**src/rtl/frame_decoder_pkg.sv**
```systemverilog
// frame_decoder_pkg
//   Shared sprite geometry, color encoding and SRAM layout. The sprite writer
//   imports the same definitions, so both sides agree on where each car's
//   pixels live.
//   Contents: geometry/width constants, ObjectID, decoder state type,
//   obj_base() (first SRAM word of an object), pick_nibble() (pixel extraction).
package frame_decoder_pkg;

  localparam int CAR_SIZE        = 32;
  localparam int COLOR_WIDTH     = 4;
  localparam int SRAM_DATA_WIDTH = 16;
  localparam int SRAM_ADDR_WIDTH = 20;
  localparam int COOR_WIDTH      = 10;
  localparam int PIX_PER_WORD    = SRAM_DATA_WIDTH / COLOR_WIDTH;

  localparam int CAR_LOG2  = $clog2(CAR_SIZE);
  localparam int IDX_W     = 2 * CAR_LOG2;
  localparam int NIB_SEL_W = $clog2(PIX_PER_WORD);

  typedef enum logic [1:0] {
    MAP  = 2'd0,
    CAR1 = 2'd1,
    CAR2 = 2'd2
  } ObjectID;

  typedef enum logic [2:0] {
    S_IDLE,
    S_RD1,
    S_RD2,
    S_CMP,
    S_OUT
  } state_e;

  // Car k occupies words [(k-1)*CAR_SIZE^2/PIX_PER_WORD, +CAR_SIZE^2/PIX_PER_WORD).
  function automatic int unsigned obj_base(input ObjectID id);
    int unsigned base;
    case (id)
      CAR1:    base = 0;
      CAR2:    base = CAR_SIZE * CAR_SIZE / PIX_PER_WORD;
      default: base = 0;
    endcase
    return base;
  endfunction

  // Nibble 0 sits in the least-significant bits of the word.
  function automatic logic [COLOR_WIDTH-1:0] pick_nibble(
    input logic [SRAM_DATA_WIDTH-1:0] word,
    input logic [NIB_SEL_W-1:0]       sel
  );
    logic [SRAM_DATA_WIDTH-1:0] shifted;
    shifted = word >> (sel * COLOR_WIDTH);
    return shifted[COLOR_WIDTH-1:0];
  endfunction

endpackage

```
**src/rtl/frame_decoder_if.sv**
```systemverilog
// frame_decoder_if
//   Bundles the pixel request/response handshake and the SRAM read port of
//   the frame decoder. Signal names keep the decoder's point of view
//   (i_* into the decoder, o_* out of it).
//   slave  : the decoder itself.
//   master : display timing / SRAM mux / output stage side.
interface frame_decoder_if;
  import frame_decoder_pkg::*;

  logic                       i_req;
  logic [COOR_WIDTH-1:0]      i_x;
  logic [COOR_WIDTH-1:0]      i_y;
  logic [COLOR_WIDTH-1:0]     i_map_color;
  logic [COOR_WIDTH-1:0]      i_car1_x;
  logic [COOR_WIDTH-1:0]      i_car1_y;
  logic [COOR_WIDTH-1:0]      i_car2_x;
  logic [COOR_WIDTH-1:0]      i_car2_y;
  logic                       i_sram_writing;
  logic [SRAM_DATA_WIDTH-1:0] i_sram_rdata;
  logic [SRAM_ADDR_WIDTH-1:0] o_sram_addr;
  logic                       o_sram_rd;
  logic                       o_ready;
  logic                       o_valid;
  logic [COLOR_WIDTH-1:0]     o_color;
  logic [1:0]                 o_object_id;

  modport slave (
    input  i_req, i_x, i_y, i_map_color,
    input  i_car1_x, i_car1_y, i_car2_x, i_car2_y,
    input  i_sram_writing, i_sram_rdata,
    output o_sram_addr, o_sram_rd, o_ready, o_valid, o_color, o_object_id
  );

  modport master (
    output i_req, i_x, i_y, i_map_color,
    output i_car1_x, i_car1_y, i_car2_x, i_car2_y,
    output i_sram_writing, i_sram_rdata,
    input  o_sram_addr, o_sram_rd, o_ready, o_valid, o_color, o_object_id
  );

endinterface

```
**src/rtl/sprite_hit_calc.sv**
```systemverilog
// sprite_hit_calc
//   Combinational hit test and SRAM location for one car sprite.
//   px_x/px_y   : screen pixel.
//   car_x/car_y : sprite top-left corner.
//   hit         : pixel falls inside the sprite (no wrap-around).
//   word_addr   : SRAM word holding the pixel (object base included).
//   nib_sel     : pixel position inside that word.
module sprite_hit_calc
  import frame_decoder_pkg::*;
#(
  parameter ObjectID OBJ = CAR1
) (
  input  logic [COOR_WIDTH-1:0]      px_x,
  input  logic [COOR_WIDTH-1:0]      px_y,
  input  logic [COOR_WIDTH-1:0]      car_x,
  input  logic [COOR_WIDTH-1:0]      car_y,
  output logic                       hit,
  output logic [SRAM_ADDR_WIDTH-1:0] word_addr,
  output logic [NIB_SEL_W-1:0]       nib_sel
);

  localparam logic [SRAM_ADDR_WIDTH-1:0] BASE = SRAM_ADDR_WIDTH'(obj_base(OBJ));

  logic [COOR_WIDTH:0] dx;
  logic [COOR_WIDTH:0] dy;
  logic [IDX_W-1:0]    idx;

  always_comb begin
    dx = {1'b0, px_x} - {1'b0, car_x};
    dy = {1'b0, px_y} - {1'b0, car_y};
    // Zero upper bits means both non-negative (sign bit clear) and < CAR_SIZE.
    hit = (dx[COOR_WIDTH:CAR_LOG2] == '0) && (dy[COOR_WIDTH:CAR_LOG2] == '0);
    idx = (IDX_W'(dy[CAR_LOG2-1:0]) << CAR_LOG2) | IDX_W'(dx[CAR_LOG2-1:0]);
    word_addr = BASE + SRAM_ADDR_WIDTH'(idx >> NIB_SEL_W);
    nib_sel   = idx[NIB_SEL_W-1:0];
  end

endmodule

```
**src/rtl/frame_decoder.sv**
```systemverilog
// frame_decoder
//   Reads both car sprites for one requested screen pixel out of SRAM and
//   composites them over the map color (car1 above car2 above map).
//   i_clk   : clock.
//   i_rst_n : synchronous active-low reset; drops any pending request.
//   bus     : request (i_req/o_ready, coordinates, map color, car positions),
//             result (o_valid pulse, o_color, o_object_id) and SRAM read
//             port (o_sram_addr/o_sram_rd, i_sram_rdata one cycle later,
//             i_sram_writing stalls reads).
module frame_decoder
  import frame_decoder_pkg::*;
(
  input  logic           i_clk,
  input  logic           i_rst_n,
  frame_decoder_if.slave bus
);

  state_e                 state_q, state_d;
  logic [COOR_WIDTH-1:0]  x_q, x_d;
  logic [COOR_WIDTH-1:0]  y_q, y_d;
  logic [COLOR_WIDTH-1:0] map_q, map_d;
  logic [COOR_WIDTH-1:0]  car1_x_q, car1_x_d;
  logic [COOR_WIDTH-1:0]  car1_y_q, car1_y_d;
  logic [COOR_WIDTH-1:0]  car2_x_q, car2_x_d;
  logic [COOR_WIDTH-1:0]  car2_y_q, car2_y_d;
  logic                   rd1_pend_q, rd1_pend_d;
  logic                   rd2_pend_q, rd2_pend_d;
  logic [COLOR_WIDTH-1:0] pix1_q, pix1_d;
  logic [COLOR_WIDTH-1:0] pix2_q, pix2_d;
  logic [COLOR_WIDTH-1:0] color_q, color_d;
  ObjectID                obj_q, obj_d;

  logic                       hit1, hit2;
  logic [SRAM_ADDR_WIDTH-1:0] addr1, addr2;
  logic [NIB_SEL_W-1:0]       sel1, sel2;
  logic                       sram_rd;
  logic [SRAM_ADDR_WIDTH-1:0] sram_addr;
  logic [COLOR_WIDTH-1:0]     pix2_now;

  sprite_hit_calc #(.OBJ(CAR1)) u_hit_car1 (
    .px_x      (x_q),
    .px_y      (y_q),
    .car_x     (car1_x_q),
    .car_y     (car1_y_q),
    .hit       (hit1),
    .word_addr (addr1),
    .nib_sel   (sel1)
  );

  sprite_hit_calc #(.OBJ(CAR2)) u_hit_car2 (
    .px_x      (x_q),
    .px_y      (y_q),
    .car_x     (car2_x_q),
    .car_y     (car2_y_q),
    .hit       (hit2),
    .word_addr (addr2),
    .nib_sel   (sel2)
  );

  always_comb begin
    state_d    = state_q;
    x_d        = x_q;
    y_d        = y_q;
    map_d      = map_q;
    car1_x_d   = car1_x_q;
    car1_y_d   = car1_y_q;
    car2_x_d   = car2_x_q;
    car2_y_d   = car2_y_q;
    rd1_pend_d = rd1_pend_q;
    rd2_pend_d = rd2_pend_q;
    pix1_d     = pix1_q;
    pix2_d     = pix2_q;
    color_d    = color_q;
    obj_d      = obj_q;
    sram_rd    = 1'b0;
    sram_addr  = '0;
    pix2_now   = pix2_q;

    unique case (state_q)
      S_IDLE: begin
        if (bus.i_req) begin
          x_d        = bus.i_x;
          y_d        = bus.i_y;
          map_d      = bus.i_map_color;
          car1_x_d   = bus.i_car1_x;
          car1_y_d   = bus.i_car1_y;
          car2_x_d   = bus.i_car2_x;
          car2_y_d   = bus.i_car2_y;
          rd1_pend_d = 1'b0;
          rd2_pend_d = 1'b0;
          pix1_d     = '0;
          pix2_d     = '0;
          state_d    = S_RD1;
        end
      end

      S_RD1: begin
        if (!hit1) begin
          pix1_d  = '0;
          state_d = S_RD2;
        end else if (!bus.i_sram_writing) begin
          sram_rd    = 1'b1;
          sram_addr  = addr1;
          rd1_pend_d = 1'b1;
          state_d    = S_RD2;
        end
      end

      S_RD2: begin
        // rd1_pend is cleared on capture so a stall here cannot re-sample
        // rdata that no longer belongs to car1.
        if (rd1_pend_q) begin
          pix1_d     = pick_nibble(bus.i_sram_rdata, sel1);
          rd1_pend_d = 1'b0;
        end
        if (!hit2) begin
          pix2_d  = '0;
          state_d = S_CMP;
        end else if (!bus.i_sram_writing) begin
          sram_rd    = 1'b1;
          sram_addr  = addr2;
          rd2_pend_d = 1'b1;
          state_d    = S_CMP;
        end
      end

      S_CMP: begin
        if (rd2_pend_q) begin
          pix2_now = pick_nibble(bus.i_sram_rdata, sel2);
        end
        pix2_d     = pix2_now;
        rd2_pend_d = 1'b0;
        if (pix1_q != '0) begin
          color_d = pix1_q;
          obj_d   = CAR1;
        end else if (pix2_now != '0) begin
          color_d = pix2_now;
          obj_d   = CAR2;
        end else begin
          color_d = map_q;
          obj_d   = MAP;
        end
        state_d = S_OUT;
      end

      S_OUT: begin
        state_d = S_IDLE;
      end

      default: begin
        state_d = S_IDLE;
      end
    endcase
  end

  always_ff @(posedge i_clk) begin
    if (!i_rst_n) begin
      state_q    <= S_IDLE;
      x_q        <= '0;
      y_q        <= '0;
      map_q      <= '0;
      car1_x_q   <= '0;
      car1_y_q   <= '0;
      car2_x_q   <= '0;
      car2_y_q   <= '0;
      rd1_pend_q <= 1'b0;
      rd2_pend_q <= 1'b0;
      pix1_q     <= '0;
      pix2_q     <= '0;
      color_q    <= '0;
      obj_q      <= MAP;
    end else begin
      state_q    <= state_d;
      x_q        <= x_d;
      y_q        <= y_d;
      map_q      <= map_d;
      car1_x_q   <= car1_x_d;
      car1_y_q   <= car1_y_d;
      car2_x_q   <= car2_x_d;
      car2_y_q   <= car2_y_d;
      rd1_pend_q <= rd1_pend_d;
      rd2_pend_q <= rd2_pend_d;
      pix1_q     <= pix1_d;
      pix2_q     <= pix2_d;
      color_q    <= color_d;
      obj_q      <= obj_d;
    end
  end

  assign bus.o_ready     = (state_q == S_IDLE);
  assign bus.o_valid     = (state_q == S_OUT);
  assign bus.o_color     = color_q;
  assign bus.o_object_id = obj_q;
  assign bus.o_sram_rd   = sram_rd;
  assign bus.o_sram_addr = sram_addr;

endmodule

```
**src/flat_wrapper.sv**
```systemverilog
// flat-port wrapper written by rule: the top's interface ports become plain ports
module frame_decoder_flat import frame_decoder_pkg::*;
  (i_clk, i_rst_n, bus_i_req, bus_i_x, bus_i_y, bus_i_map_color, bus_i_car1_x, bus_i_car1_y, bus_i_car2_x, bus_i_car2_y, bus_i_sram_writing, bus_i_sram_rdata, bus_o_sram_addr, bus_o_sram_rd, bus_o_ready, bus_o_valid, bus_o_color, bus_o_object_id);
  frame_decoder_if bus_i ();
  input  logic i_clk;
  input  logic i_rst_n;
  input wire logic [$bits(bus_i.i_req)-1:0] bus_i_req;
  input wire logic [$bits(bus_i.i_x)-1:0] bus_i_x;
  input wire logic [$bits(bus_i.i_y)-1:0] bus_i_y;
  input wire logic [$bits(bus_i.i_map_color)-1:0] bus_i_map_color;
  input wire logic [$bits(bus_i.i_car1_x)-1:0] bus_i_car1_x;
  input wire logic [$bits(bus_i.i_car1_y)-1:0] bus_i_car1_y;
  input wire logic [$bits(bus_i.i_car2_x)-1:0] bus_i_car2_x;
  input wire logic [$bits(bus_i.i_car2_y)-1:0] bus_i_car2_y;
  input wire logic [$bits(bus_i.i_sram_writing)-1:0] bus_i_sram_writing;
  input wire logic [$bits(bus_i.i_sram_rdata)-1:0] bus_i_sram_rdata;
  output wire logic [$bits(bus_i.o_sram_addr)-1:0] bus_o_sram_addr;
  output wire logic [$bits(bus_i.o_sram_rd)-1:0] bus_o_sram_rd;
  output wire logic [$bits(bus_i.o_ready)-1:0] bus_o_ready;
  output wire logic [$bits(bus_i.o_valid)-1:0] bus_o_valid;
  output wire logic [$bits(bus_i.o_color)-1:0] bus_o_color;
  output wire logic [$bits(bus_i.o_object_id)-1:0] bus_o_object_id;
  assign bus_i.i_req = bus_i_req;
  assign bus_i.i_x = bus_i_x;
  assign bus_i.i_y = bus_i_y;
  assign bus_i.i_map_color = bus_i_map_color;
  assign bus_i.i_car1_x = bus_i_car1_x;
  assign bus_i.i_car1_y = bus_i_car1_y;
  assign bus_i.i_car2_x = bus_i_car2_x;
  assign bus_i.i_car2_y = bus_i_car2_y;
  assign bus_i.i_sram_writing = bus_i_sram_writing;
  assign bus_i.i_sram_rdata = bus_i_sram_rdata;
  assign bus_o_sram_addr = bus_i.o_sram_addr;
  assign bus_o_sram_rd = bus_i.o_sram_rd;
  assign bus_o_ready = bus_i.o_ready;
  assign bus_o_valid = bus_i.o_valid;
  assign bus_o_color = bus_i.o_color;
  assign bus_o_object_id = bus_i.o_object_id;
  frame_decoder u_core (.i_clk(i_clk), .i_rst_n(i_rst_n), .bus(bus_i));
endmodule
```
**config.mk**
```make
export PLATFORM = asap7
export DESIGN_NAME = frame_decoder_flat
export DESIGN_NICKNAME = d
export VERILOG_FILES = /design/src/rtl/frame_decoder_pkg.sv /design/src/rtl/frame_decoder_if.sv /design/src/rtl/sprite_hit_calc.sv /design/src/rtl/frame_decoder.sv /design/src/flat_wrapper.sv
export SDC_FILE = /design/constraint.sdc
export NUM_CORES = 1
export LEC_CHECK = 0
export ABC_CLOCK_PERIOD_IN_PS = 765
export BUFFER_PORTS_ARGS = -buffer_cell BUFx2_ASAP7_75t_R
export CAP_MARGIN = 0
export CORE_ASPECT_RATIO = 0.5
export CORE_MARGIN = 2
export CORE_UTILIZATION = 59
export CORNER = WC
export CTS_CLUSTER_DIAMETER = 15
export CTS_CLUSTER_SIZE = 40
export DETAILED_ROUTE_END_ITERATION = 12
export PLACE_DENSITY = 0.8
export SYNTH_ARGS = -nofsm -noshare
export SYNTH_HDL_FRONTEND = slang
export SYNTH_SLANG_ARGS = --single-unit
```
**constraint.sdc**
```tcl
# times in ps, capacitances in fF
create_clock -name i_clk -period 765 [get_ports i_clk]
set_input_delay 0 -clock i_clk [delete_from_list [all_inputs] [get_ports i_clk]]
set_output_delay 0 -clock i_clk [all_outputs]
set_load 0.5 [all_outputs]
```
==> summary.md, run 1 <==
| Metric | Value |
|---|---|
| Area Overhead vs Synth | `19.4%` |
| Design Power | `386 uW` |
| Ratio of cells with drive above 1 in the final layout | `58.7%` |
| Worst path arrival time | `773 ps` |
| DRC violations left | `0` |
| Worst-case reg-to-reg path depth | `12` |
| Asr flop ratio synth | `0%` |
| Tcrit/Tclk final | `101%` |
| Slew HR | `16.9%` |
| Minimum clock period | `773 ps` |
| Commonest non-fill, non-tap cell in the layout | `BUFx2` |
| First-pass DRT Iterations | `4` |
| Most frequent cells in the layout | `BUFx2, AO21x1, OA211x2, DFFHQNx1, INVx1` |
| Core ar. | `162 sq um` |
| Via/cell ratio | `7.45` |
| Dpl cells | `901` |
| Hold Startpoint | `i_rst_n` |
| Syn Inst Count | `840` |
| Worst-skew pair later-pin latency | `99 ps` |
| Clock Tree Buf Depth | `2` |
| Worst clock skew | `9.14 ps` |
| Nets | `1,144` |
| Synth top area share | `24.6%` |
| Worst path cell trace | `INVx1 -> AND2x2 -> FAx1 -> MAJx2 -> MAJx2 -> BUFx2 -> AOI221x1 -> XNOR2x2 -> AND4x1 -> AND2x2 -> AND4x2 -> AO32x1 -> OA21x2 -> BUFx3` |
| Worst Path Buf+Inv | `3` |
| CP Max Fanout | `7` |
| Cells on Worst Hold Path | `2` |
| Detail Placement HPWL | `1680 um` |
| FF-to-FF Start | `u_core.car1_y_q[0]` |
| Wire length of the first global-routing pass | `3730 um` |
| Failing checks | `negative setup slack` |
| Clk sinks | `83` |
| P_leak | `1.43 uW` |
| Yosys reg bits | `83` |
| FF+latch area | `24.2 sq um` |
| Root Driver | `BUFx4` |
| TritonCTS clock tree | `built` |
| Critical path's top delay family | `simple AND/OR/NAND/NOR gates` |
| Iteration-0 DRC Markers | `191` |
| Die width | `22.3 um` |
| Syn Area/Cell | `0.117 sq um` |
| Synthesized area | `98.4 sq um` |
| Type of the most critical hold path | `in -> reg` |
| Worst endpoint required time | `765 ps` |
| Yosys warning total | `1` |
| Vias in the first global route | `7,657` |
| Num ports | `113` |
| Vert. Die Dim | `13.1 um` |
| Die area | `292 sq um` |
| CTS Buf Count | `9` |
| Post-DP Area | `99.5 sq um` |
| Sequential share of the synthesized area | `24.6%` |
| Worst Max-Slew Pin Slew | `266 ps` |
| H-tree levels | `3` |
| Reg2Reg Setup Slack | `45 ps` |
| Post-synthesis cell type count | `40` |
| Multi-input gate area | `61.8 sq um` |
| Final cell count without fillers | `1,127` |
| Placer congestion estimate | `0.603` |
| Total grt overflow | `0` |
| Final wirelength | `2370 um` |
| VDD IR max | `1.24 mV` |
| Via count | `8,392` |
| Place WS | `48.5 ps` |
| Wire per inst | `2.10 um` |
| Initial Utilization | `60.7%` |
| Final hold vios | `0` |
| Pwr dens | `3290 nW/um^2` |
| Antenna viol nets, final | `0` |
| # rows | `33` |
| Startpoint types | `flip-flop` |
| RSZ-0062 raised after global routing | `true` |
| Largest net degree at the start of global routing | `84` |
| Synth area leaders | `DFFHQNx1, OA211x2, BUFx2` |
| Aggregate global-route resource usage | `9.37%` |
| Max Slew Vio Count | `0` |
| Predominant post-synthesis flop cell | `DFFHQNx1` |
| IO Port Bufs | `101` |
| Hold Path End | `u_core.bus.o_color[2]` |
| Post-synth top area cell | `DFFHQNx1` |
| Clock transition at path regs | `48 ps` |
| WS Path Type | `reg -> out` |
| Final setup viols | `3` |
| Final worst-path setup slack | `-8.14 ps` |
| Max cap viols | `0` |
| N_diodes | `0` |
| Final instance area | `117 sq um` |
| Status | `complete, but fails checks` |
| Largest stage delay on the critical path | `89 ps` |
| CP endpoint kind | `primary output` |
| Max frequency | `1.29 GHz` |
| FILL cells | `833` |
| Worst path slowest cell | `DFFHQNx1` |
| R2r endpoint | `u_core.pix1_q[1]` |
cell usage after synthesis, types with 12 or more instances:
library cell,n
AO22x1,12
AND3x1,22
NOR2x1,18
BUFx2,120
XNOR2x2,40
NAND2x1,51
DFFHQNx1,83
MAJx2,17
AND2x2,58
OA21x2,39
OA211x2,87
AO21x1,91
INVx1,75
XOR2x2,20
worst max path at each step:
stage	start	end	slack (ps)	depth (start not counted)
floorplan	u_core.x_q[1]	u_core.pix1_q[0]	71	12
global placement	u_core.car1_x_q[0]	u_core.pix1_q[2]	58	12
detailed placement	u_core.car1_y_q[0]	u_core.pix1_q[1]	49	12
CTS	u_core.car1_y_q[0]	bus_o_sram_addr[3]	1	13
global route	u_core.car2_y_q[0]	bus_o_sram_addr[3]	-26	14
finish	u_core.car2_y_q[0]	bus_o_sram_addr[3]	-8	14
metrics by stage:
stage / TNS [ps] / utilization (%) / hold WS [ps]
floorplan: 0 / - / 16.7
global placement: 0 / 61.4 / 51.0
detailed placement: 0 / 61.4 / 52.7
CTS: 0 / 71.7 / 0.0463
global route: -98.3 / 72.5 / 11.5
finish: -17.1 / 72.5 / 13.0
timing repair:
action / CTS / global route
hold buffers: 186 / 10
setup buffers: 8 / 6
hold endpoints to repair: 66 / 10
endpoints found under the setup margin: 9 / 7
resized for setup: 5 / 6
pin swaps: 3 / 14
sequential cells by signal, indices dropped and copies added, names as in the netlist, 2 cells and up:
signal,cells
u_core.car2_y_q,10
u_core.state_q,3
u_core.pix2_q,4
u_core.bus.o_color,4
u_core.map_q,4
u_core.car1_y_q,10
u_core.car2_x_q,10
u_core.bus.o_object_id,2
u_core.car1_x_q,10
u_core.y_q,10
u_core.pix1_q,4
u_core.x_q,10
where the power goes:
group	internal, uW	total (uW)	switching, uW	leakage [uW]
Sequential	113	124	11.6	0.228
Combinational	113	198	84.4	1.17
Clock	21.6	63.6	41.9	0.0267
area by class of cell:
| class | count | area share (%) |
|---|---|---|
| multi-input combinational | 555 | 52.6 |
| sequential | 83 | 20.6 |
| timing repair buffer | 319 | 19.9 |
| inverter | 77 | 2.92 |
| tap | 66 | 1.64 |
| clock inverter | 7 | 1.14 |
| clock buffer | 9 | 0.782 |
| tie | 11 | 0.410 |
cell families (layout without fill, tap and decap cells):
kind of cell	count (synthesis)	count (layout)	share of synthesized area (%)
simple gates	185	185	17.0
buf+inv	201	412	12.8
flops	83	83	24.6
other cells	1	11	0.0444
compound gates	288	288	32.5
fa+ha+maj	21	21	3.10
xor+xnor	61	61	9.96
layer usage:
| metal | wire length, um | global-route usage [%] | share of wire (%) |
|---|---|---|---|
| M2 | 884 | 21.0 | 37 |
| M3 | 1150 | 19.3 | 49 |
| M4 | 262 | 2.77 | 11 |
| M5 | 68 | 2.17 | 2.9 |
| M6 | 0 | 0 | 0 |
| M7 | 0 | 0 | 0 |
(Power assumes the default switching activity.)
==> run 2, diff against run 1 <==
--- a/config.mk
+++ b/config.mk
@@ -5,6 +5,7 @@
 export SDC_FILE = /design/constraint.sdc
 export NUM_CORES = 1
 export LEC_CHECK = 0
+export ABC_AREA = 1
 export ABC_CLOCK_PERIOD_IN_PS = 765
 export BUFFER_PORTS_ARGS = -buffer_cell BUFx2_ASAP7_75t_R
 export CAP_MARGIN = 0
@@ -16,6 +17,7 @@
 export CTS_CLUSTER_SIZE = 40
 export DETAILED_ROUTE_END_ITERATION = 12
 export PLACE_DENSITY = 0.8
+export REMOVE_ABC_BUFFERS = 1
 export SYNTH_ARGS = -nofsm -noshare
 export SYNTH_HDL_FRONTEND = slang
 export SYNTH_SLANG_ARGS = --single-unit
==> run 2 against run 1 <==
Effect of this change:
- maximum frequency increased by 5.7%
- sequential power grew 6%
- sequential share of layout area shrank 1.1 points
- non-clock buffer count fell by 1
- critical path depth grew 2
- synthesized cell count increased by 8.0%
- highest routed layer unchanged
- largest power group unchanged
- largest cell class unchanged
- clock skew down 2.1 ps
- final cell count is 7.1% higher
- core utilization decreased by 0.11 points
- clock-buffer cell count increased by 3
- global-route usage shrank 0.93 points
- the flow now finishes without violations
==> summary.md, run 2 <==
| Metric | Value |
|---|---|
| Status | `finished, final reports clean` |
| Synth area leaders | `DFFHQNx1, NAND2x1, AOI21x1` |
| First-pass DRT Iterations | `4` |
| Dpl cells | `979` |
| Reg2Reg Setup Slack | `64 ps` |
| WS Path Type | `reg -> out` |
| Vert. Die Dim | `13.4 um` |
| Num ports | `113` |
| IO Port Bufs | `101` |
| # rows | `34` |
| Worst path cell trace | `INVx2 -> NOR2x2 -> FAx1 -> INVx1 -> AOI21x1 -> OAI21x1 -> OAI21x1 -> XOR2x2 -> NAND2x1 -> NOR2x1 -> NAND2x1 -> NOR2x2 -> AND3x4 -> NAND2x1 -> OAI21x1 -> BUFx2` |
| Final hold vios | `0` |
| FF-to-FF Start | `u_core.x_q[0]` |
| CP endpoint kind | `primary output` |
| Via/cell ratio | `6.57` |
| Type of the most critical hold path | `in -> reg` |
| Die width | `22.8 um` |
| Max Slew Vio Count | `0` |
| Startpoint types | `flip-flop` |
| Top post-synthesis cells by count | `NAND2x1, BUFx2, INVx1, DFFHQNx1, AOI21x1` |
| CTS Buf Count | `9` |
| Minimum clock period | `732 ps` |
| Commonest non-fill, non-tap cell in the layout | `BUFx2` |
| CP endpoint | `bus_o_sram_addr[1]` |
| Worst endpoint required time | `765 ps` |
| Predominant post-synthesis flop cell | `DFFHQNx1` |
| RSZ-0062 raised after global routing | `false` |
| Tcrit/Tclk final | `95.6%` |
| Worst path slowest cell | `DFFHQNx2` |
| Fin Hold WS | `11.6 ps` |
| Post-DP Area | `106 sq um` |
| Final wirelength | `2120 um` |
| Detail Placement HPWL | `1600 um` |
| Worst path arrival time | `732 ps` |
| Design Power | `451 uW` |
| CP Launch Point | `u_core.x_q[0]` |
| Antenna viol nets, final | `0` |
| R2r endpoint | `u_core.bus.o_object_id[1]` |
| P_leak | `1.47 uW` |
| Pwr dens | `3630 nW/um^2` |
| Worst Max-Slew Pin Slew | `254 ps` |
| Asr flop ratio synth | `0%` |
| Yosys warning total | `1` |
| Area Overhead vs Synth | `18.9%` |
| Worst clock skew | `7.00 ps` |
| Ratio of cells with drive above 1 in the final layout | `49.3%` |
| Max cap viols | `0` |
| Clock transition at path regs | `43 ps` |
| TNS Setup | `0 ps` |
| Die area | `306 sq um` |
| Placer congestion estimate | `0.579` |
| Iteration-0 DRC Markers | `144` |
| Syn Inst Count | `907` |
| Yosys reg bits | `83` |
| Post-synthesis cell type count | `37` |
| Most frequent cell after synthesis | `NAND2x1` |
| Slew HR | `20.7%` |
| Clock Tree Buf Depth | `2` |
| TritonCTS clock tree | `built` |
| Total grt overflow | `0` |
| Synth top area share | `23.1%` |
| VDD IR max | `1.37 mV` |
| Worst-case reg-to-reg path depth | `12` |
| Worst-skew pair later-pin latency | `99 ps` |
| N_diodes | `0` |
| Initial Utilization | `60.8%` |
| Root Driver | `BUFx4` |
| Max frequency | `1.37 GHz` |
| Wire per inst | `1.76 um` |
| CP Max Fanout | `7` |
| Most frequent cells in the layout | `BUFx2, NAND2x1, INVx1, DFFHQNx1, AOI21x1` |
| Sequential share of the synthesized area | `23.1%` |
| Via count | `7,930` |
| Largest net degree at the start of global routing | `62` |
| H-tree levels | `3` |
| Wire length of the first global-routing pass | `3500 um` |
| Synthesized area | `105 sq um` |
| DRC violations left | `0` |
| Final cell count without fillers | `1,207` |
| Largest stage delay on the critical path | `117 ps` |
| Aggregate global-route resource usage | `8.44%` |
| Final instance area | `124 sq um` |
| Nets | `1,222` |
| Final setup viols | `0` |
| Syn Area/Cell | `0.115 sq um` |
| Post-synth top area cell | `DFFHQNx1` |
| Vias in the first global route | `7,503` |
| Clk sinks | `83` |
| Core ar. | `172 sq um` |
## run 2: cell types whose count changed after synthesis, sizes merged, moves of 15 or more
cell	delta
NAND2	+98
AO21	-70
AOI21	+61
NOR2	+57
OAI21	+46
AND2	-35
INV	+28
XOR2	+28
XNOR2	-26
OA211	-21
MAJ	-15
## run 2: cells by family after synthesis
kind of cell	Yosys count	synth area share (%)
and+or+nand+nor	281	25.6
AOI/OAI and AO/OA	256	27.6
other	1	0.0418
buffers and inverters	217	12.9
xor gates and xnor gates	63	9.70
DFF	83	23.1
adders and majority gates	6	1.03
## run 2: stage by stage
| stage | utilization (%) | worst slack, ps |
|---|---|---|
| after floorplan | - | -182 |
| after global placement | 61.8 | 74.1 |
| after detailed placement | 61.8 | 64.9 |
| after CTS | 71.7 | 2.03 |
| after global routing | 72.3 | 0.305 |
| final | 72.3 | 33.4 |
## run 2: report_power, final
group / switching [uW] / total, uW / internal (uW)
logic: 120 / 240 / 119
clock network: 39.3 / 80.4 / 41.0
registers: 15.3 / 131 / 115
total: 175 / 451 / 275
## run 2: worst min-delay path by stage
stage,to,cells after the start,startpoint,slack [ps]
after floorplan,u_core.bus.o_object_id[1],1,i_rst_n,11
after global placement,u_core.x_q[7],2,bus_i_x[7],56
after detailed placement,u_core.car2_y_q[4],2,bus_i_car2_y[4],56
after CTS,u_core.pix1_q[3],5,bus_i_sram_rdata[3],-5
after global routing,u_core.state_q[1],6,bus_i_req,12
final,u_core.state_q[1],6,bus_i_req,12
## run 2: cell type report
class / instances / area [sq um]
well taps: 68 / 1.98
clock inverters: 4 / 0.642
multi-input cells: 606 / 67.0
tie cells: 11 / 0.481
fillers: 888 / 47.6
flip-flops and latches: 83 / 24.2
repair buffers: 318 / 23.3
clock buffers: 12 / 1.87
inverters: 105 / 4.93
## run 2: metal layers
metal	track usage, %	part of all wire [%]	wire length, um
M2	19.4	41	875
M3	16.8	47	991
M4	2.14	7.4	157
M5	2.50	4.7	99
M6	0	0	0
M7	0	0	0
## run 2: what timing repair did
| item | in CTS | in global routing |
|---|---|---|
| endpoints found under the setup margin | 0 | 10 |
| hold endpoints to repair | 72 | 2 |
| hold buffers | 200 | 3 |
| gates resized for setup | 0 | 5 |
| setup buffers | 0 | 9 |
## run 2: worst max-delay path: cells and delay by family (launching register included)
kind            cells  cell delay [ps]
flops               1              117
compound gates      4              102
fa+ha+maj           1               50
simple gates        7              219
xor+xnor            1               45
buf+inv             3               97
==> run 3, diff against run 2 <==
--- a/config.mk
+++ b/config.mk
@@ -16,7 +16,7 @@
 export CTS_CLUSTER_DIAMETER = 15
 export CTS_CLUSTER_SIZE = 40
 export DETAILED_ROUTE_END_ITERATION = 12
-export PLACE_DENSITY = 0.8
+export PLACE_DENSITY = 0.83
 export REMOVE_ABC_BUFFERS = 1
 export SYNTH_ARGS = -nofsm -noshare
 export SYNTH_HDL_FRONTEND = slang
==> run 3 against run 2 <==
Effect of this change:
- worst hold slack got worse by 3.0 ps
- combinational power barely moved
- wire length rose by 2.9%
- highest routed layer unchanged
- largest cell class unchanged
- register-to-register slack improved by 24 ps
- first-iteration DRC count fell by 33%
- non-clock buffer count fell by 5
- clock-buffer cell count did not move
- largest power group unchanged
- core utilization fell by 0.30 points
- critical path depth rose by 1
- final cell count fell by 0.50%
- critical endpoint unchanged
- setup slack got worse by 1.8 ps
- via count rose by 1.1%
==> summary.md, run 3 (synthesis gave the netlist of run 2 again) <==
| Metric | Value |
|---|---|
| Status | `finished, final reports clean` |
| Vert. Die Dim | `13.4 um` |
| Final cell count without fillers | `1,201` |
| TNS Setup | `0 ps` |
| M3 Usage GRT | `17.4%` |
| Placer congestion estimate | `0.601` |
| Worst path slowest cell | `DFFHQNx1` |
| Iteration-0 DRC Markers | `96` |
| Slew HR | `7.19%` |
| IO Port Bufs | `101` |
| WL M3 | `1050 um` |
| R2r endpoint | `u_core.bus.o_object_id[1]` |
| Root Driver | `BUFx4` |
| Worst Path Buf+Inv | `4` |
| Wire length of the first global-routing pass | `3560 um` |
| Max frequency | `1.36 GHz` |
| Largest stage delay on the critical path | `103 ps` |
| Critical path's top delay family | `simple AND/OR/NAND/NOR gates` |
| Clock transition at path regs | `43 ps` |
| Switching power | `175 uW` |
| Max cap viols | `0` |
| VDD IR max | `1.58 mV` |
| N_diodes | `0` |
| Most frequent cells in the layout | `BUFx2, NAND2x1, INVx1, DFFHQNx1, AOI21x1` |
| Clock Power Share | `18.0%` |
| CP Max Fanout | `7` |
| Wire per inst | `1.82 um` |
| Reg2Reg Setup Slack | `89 ps` |
| Flop pwr share | `28.8%` |
| Worst-case reg-to-reg path depth | `11` |
| DRC violations left | `0` |
| Worst clock skew | `7.25 ps` |
| Total grt overflow | `0` |
| Vias in the first global route | `7,657` |
| Area Overhead vs Synth | `18.4%` |
| Die area | `306 sq um` |
| Combinational share of power | `53.2%` |
| Pint | `277 uW` |
| Num ports | `113` |
| M2 Usage GRT | `19.6%` |
| Max Slew Vio Count | `0` |
| Final hold vios | `0` |
| Initial Utilization | `60.8%` |
| H-tree levels | `3` |
| Clock Tree Buf Depth | `2` |
| Ratio of cells with drive above 1 in the final layout | `48.9%` |
| Final setup viols | `0` |
| Minimum clock period | `733 ps` |
| Detail Placement HPWL | `1600 um` |
| Place WS | `93.6 ps` |
| First-pass DRT Iterations | `4` |
| Commonest non-fill, non-tap cell in the layout | `BUFx2` |
| Worst path cell trace | `INVx2 -> NAND2x1 -> INVx1 -> FAx1 -> INVx1 -> NOR2x1 -> OAI21x1 -> OAI21x1 -> XOR2x2 -> NAND2x1 -> NOR2x1 -> NAND2x1 -> NOR2x2 -> AND3x4 -> NAND2x1 -> OAI21x1 -> BUFx2` |
| Dpl cells | `978` |
| Post-layout util | `72.0%` |
| Type of the most critical hold path | `in -> reg` |
| Critical Path Most Common Cell | `NAND2x1` |
| Via count | `8,016` |
| Final wirelength | `2190 um` |
| Die width | `22.8 um` |
| CP endpoint kind | `primary output` |
| Worst Max-Slew Pin Slew | `297 ps` |
| Via/cell ratio | `6.67` |
| Nets | `1,217` |
| Pwr dens | `3650 nW/um^2` |
| Grt M4 use | `2.02%` |
| Aggregate global-route resource usage | `8.61%` |
| Routed wl M4 | `166 um` |
| Tcrit/Tclk final | `95.9%` |
| Design Power | `453 uW` |
| Largest net degree at the start of global routing | `71` |
| Hold Startpoint | `bus_i_sram_writing` |
| # rows | `34` |
| TritonCTS clock tree | `built` |
| Worst path arrival time | `733 ps` |
| Worst-skew pair later-pin latency | `98 ps` |
| WS Path Type | `reg -> out` |
| FF-to-FF Start | `u_core.car2_x_q[0]` |
| Wire length on M2 | `869 um` |
| Sw Ratio | `38.6%` |
| GR peak layer | `M2` |
| Hold Path End | `u_core.state_q[0]` |
| Final worst-path setup slack | `31.6 ps` |
| Worst endpoint required time | `765 ps` |
| Startpoint types | `flip-flop` |
| Antenna viol nets, final | `0` |
| Clk sinks | `83` |
| CTS Buf Count | `9` |
| P_leak | `1.46 uW` |
| Core ar. | `172 sq um` |
| Cells on Worst Hold Path | `5` |
-- run 3: worst max path at each step --
stage	from	endpoint	slack, ps	cells after the start
global placement	u_core.car2_x_q[0]	u_core.bus.o_object_id[1]	111	11
global route	u_core.car2_y_q[0]	bus_o_sram_addr[6]	-0.7	17
finish	u_core.car2_y_q[0]	bus_o_sram_addr[1]	32	17
CTS	u_core.car2_y_q[0]	bus_o_sram_addr[3]	4	17
floorplan	u_core.state_q[2]	u_core.car1_x_q[0]	-182	3
detailed placement	u_core.car2_x_q[0]	u_core.bus.o_object_id[1]	94	11
-- run 3: worst register-to-register path, delay by kind of cell, from the launching register on --
kind,cells,stage delay (ps)
fa+ha+maj,1,163
flops,1,108
simple gates,3,99
compound gates,5,183
buf+inv,2,104
-- run 3: metal layers --
layer | vias up | part of all wire, %
M1 | 3283 | -
M2 | 4214 | 40
M3 | 424 | 48
M4 | 95 | 7.6
M5 | 0 | 4.8
M6 | 0 | 0
M7 | - | 0
-- run 3: per-stage QoR --
step | hold slack [ps] | cell area (sq um)
2_1_floorplan | 10.9 | 96.4
3_3_place_gp | 55.7 | 106
3_5_place_dp | 56.1 | 106
4_1_cts | 0.145 | 123
5_1_grt | 3.45 | 124
6_report | 8.63 | 124
-- run 3: what timing repair did --
action,CTS,global route
pin swaps,0,0
hold buffers,199,4
setup endpoints to repair,2,9
setup buffers,0,5
resized for setup,1,2
hold endpoints to repair,73,4
-- run 3: cell type report --
| type | instances | area, sq um |
|---|---|---|
| inverters | 105 | 4.91 |
| tie cells | 11 | 0.481 |
| well taps | 68 | 1.98 |
| clock inverters | 3 | 0.467 |
| fillers | 875 | 48.1 |
| repair buffers | 313 | 22.9 |
| flip-flops and latches | 83 | 24.2 |
| clock buffers | 12 | 2.00 |
| multi-input cells | 606 | 67.0 |
-- run 3: power by group through the flow --
stage          clock (uW)  sequential [uW]  combinational, uW
2_1_floorplan           0              133                204
3_3_place_gp            0              135                217
3_5_place_dp            0              135                219
4_1_cts              81.7              131                237
5_1_grt              84.9              132                252
6_report             81.6              131                241
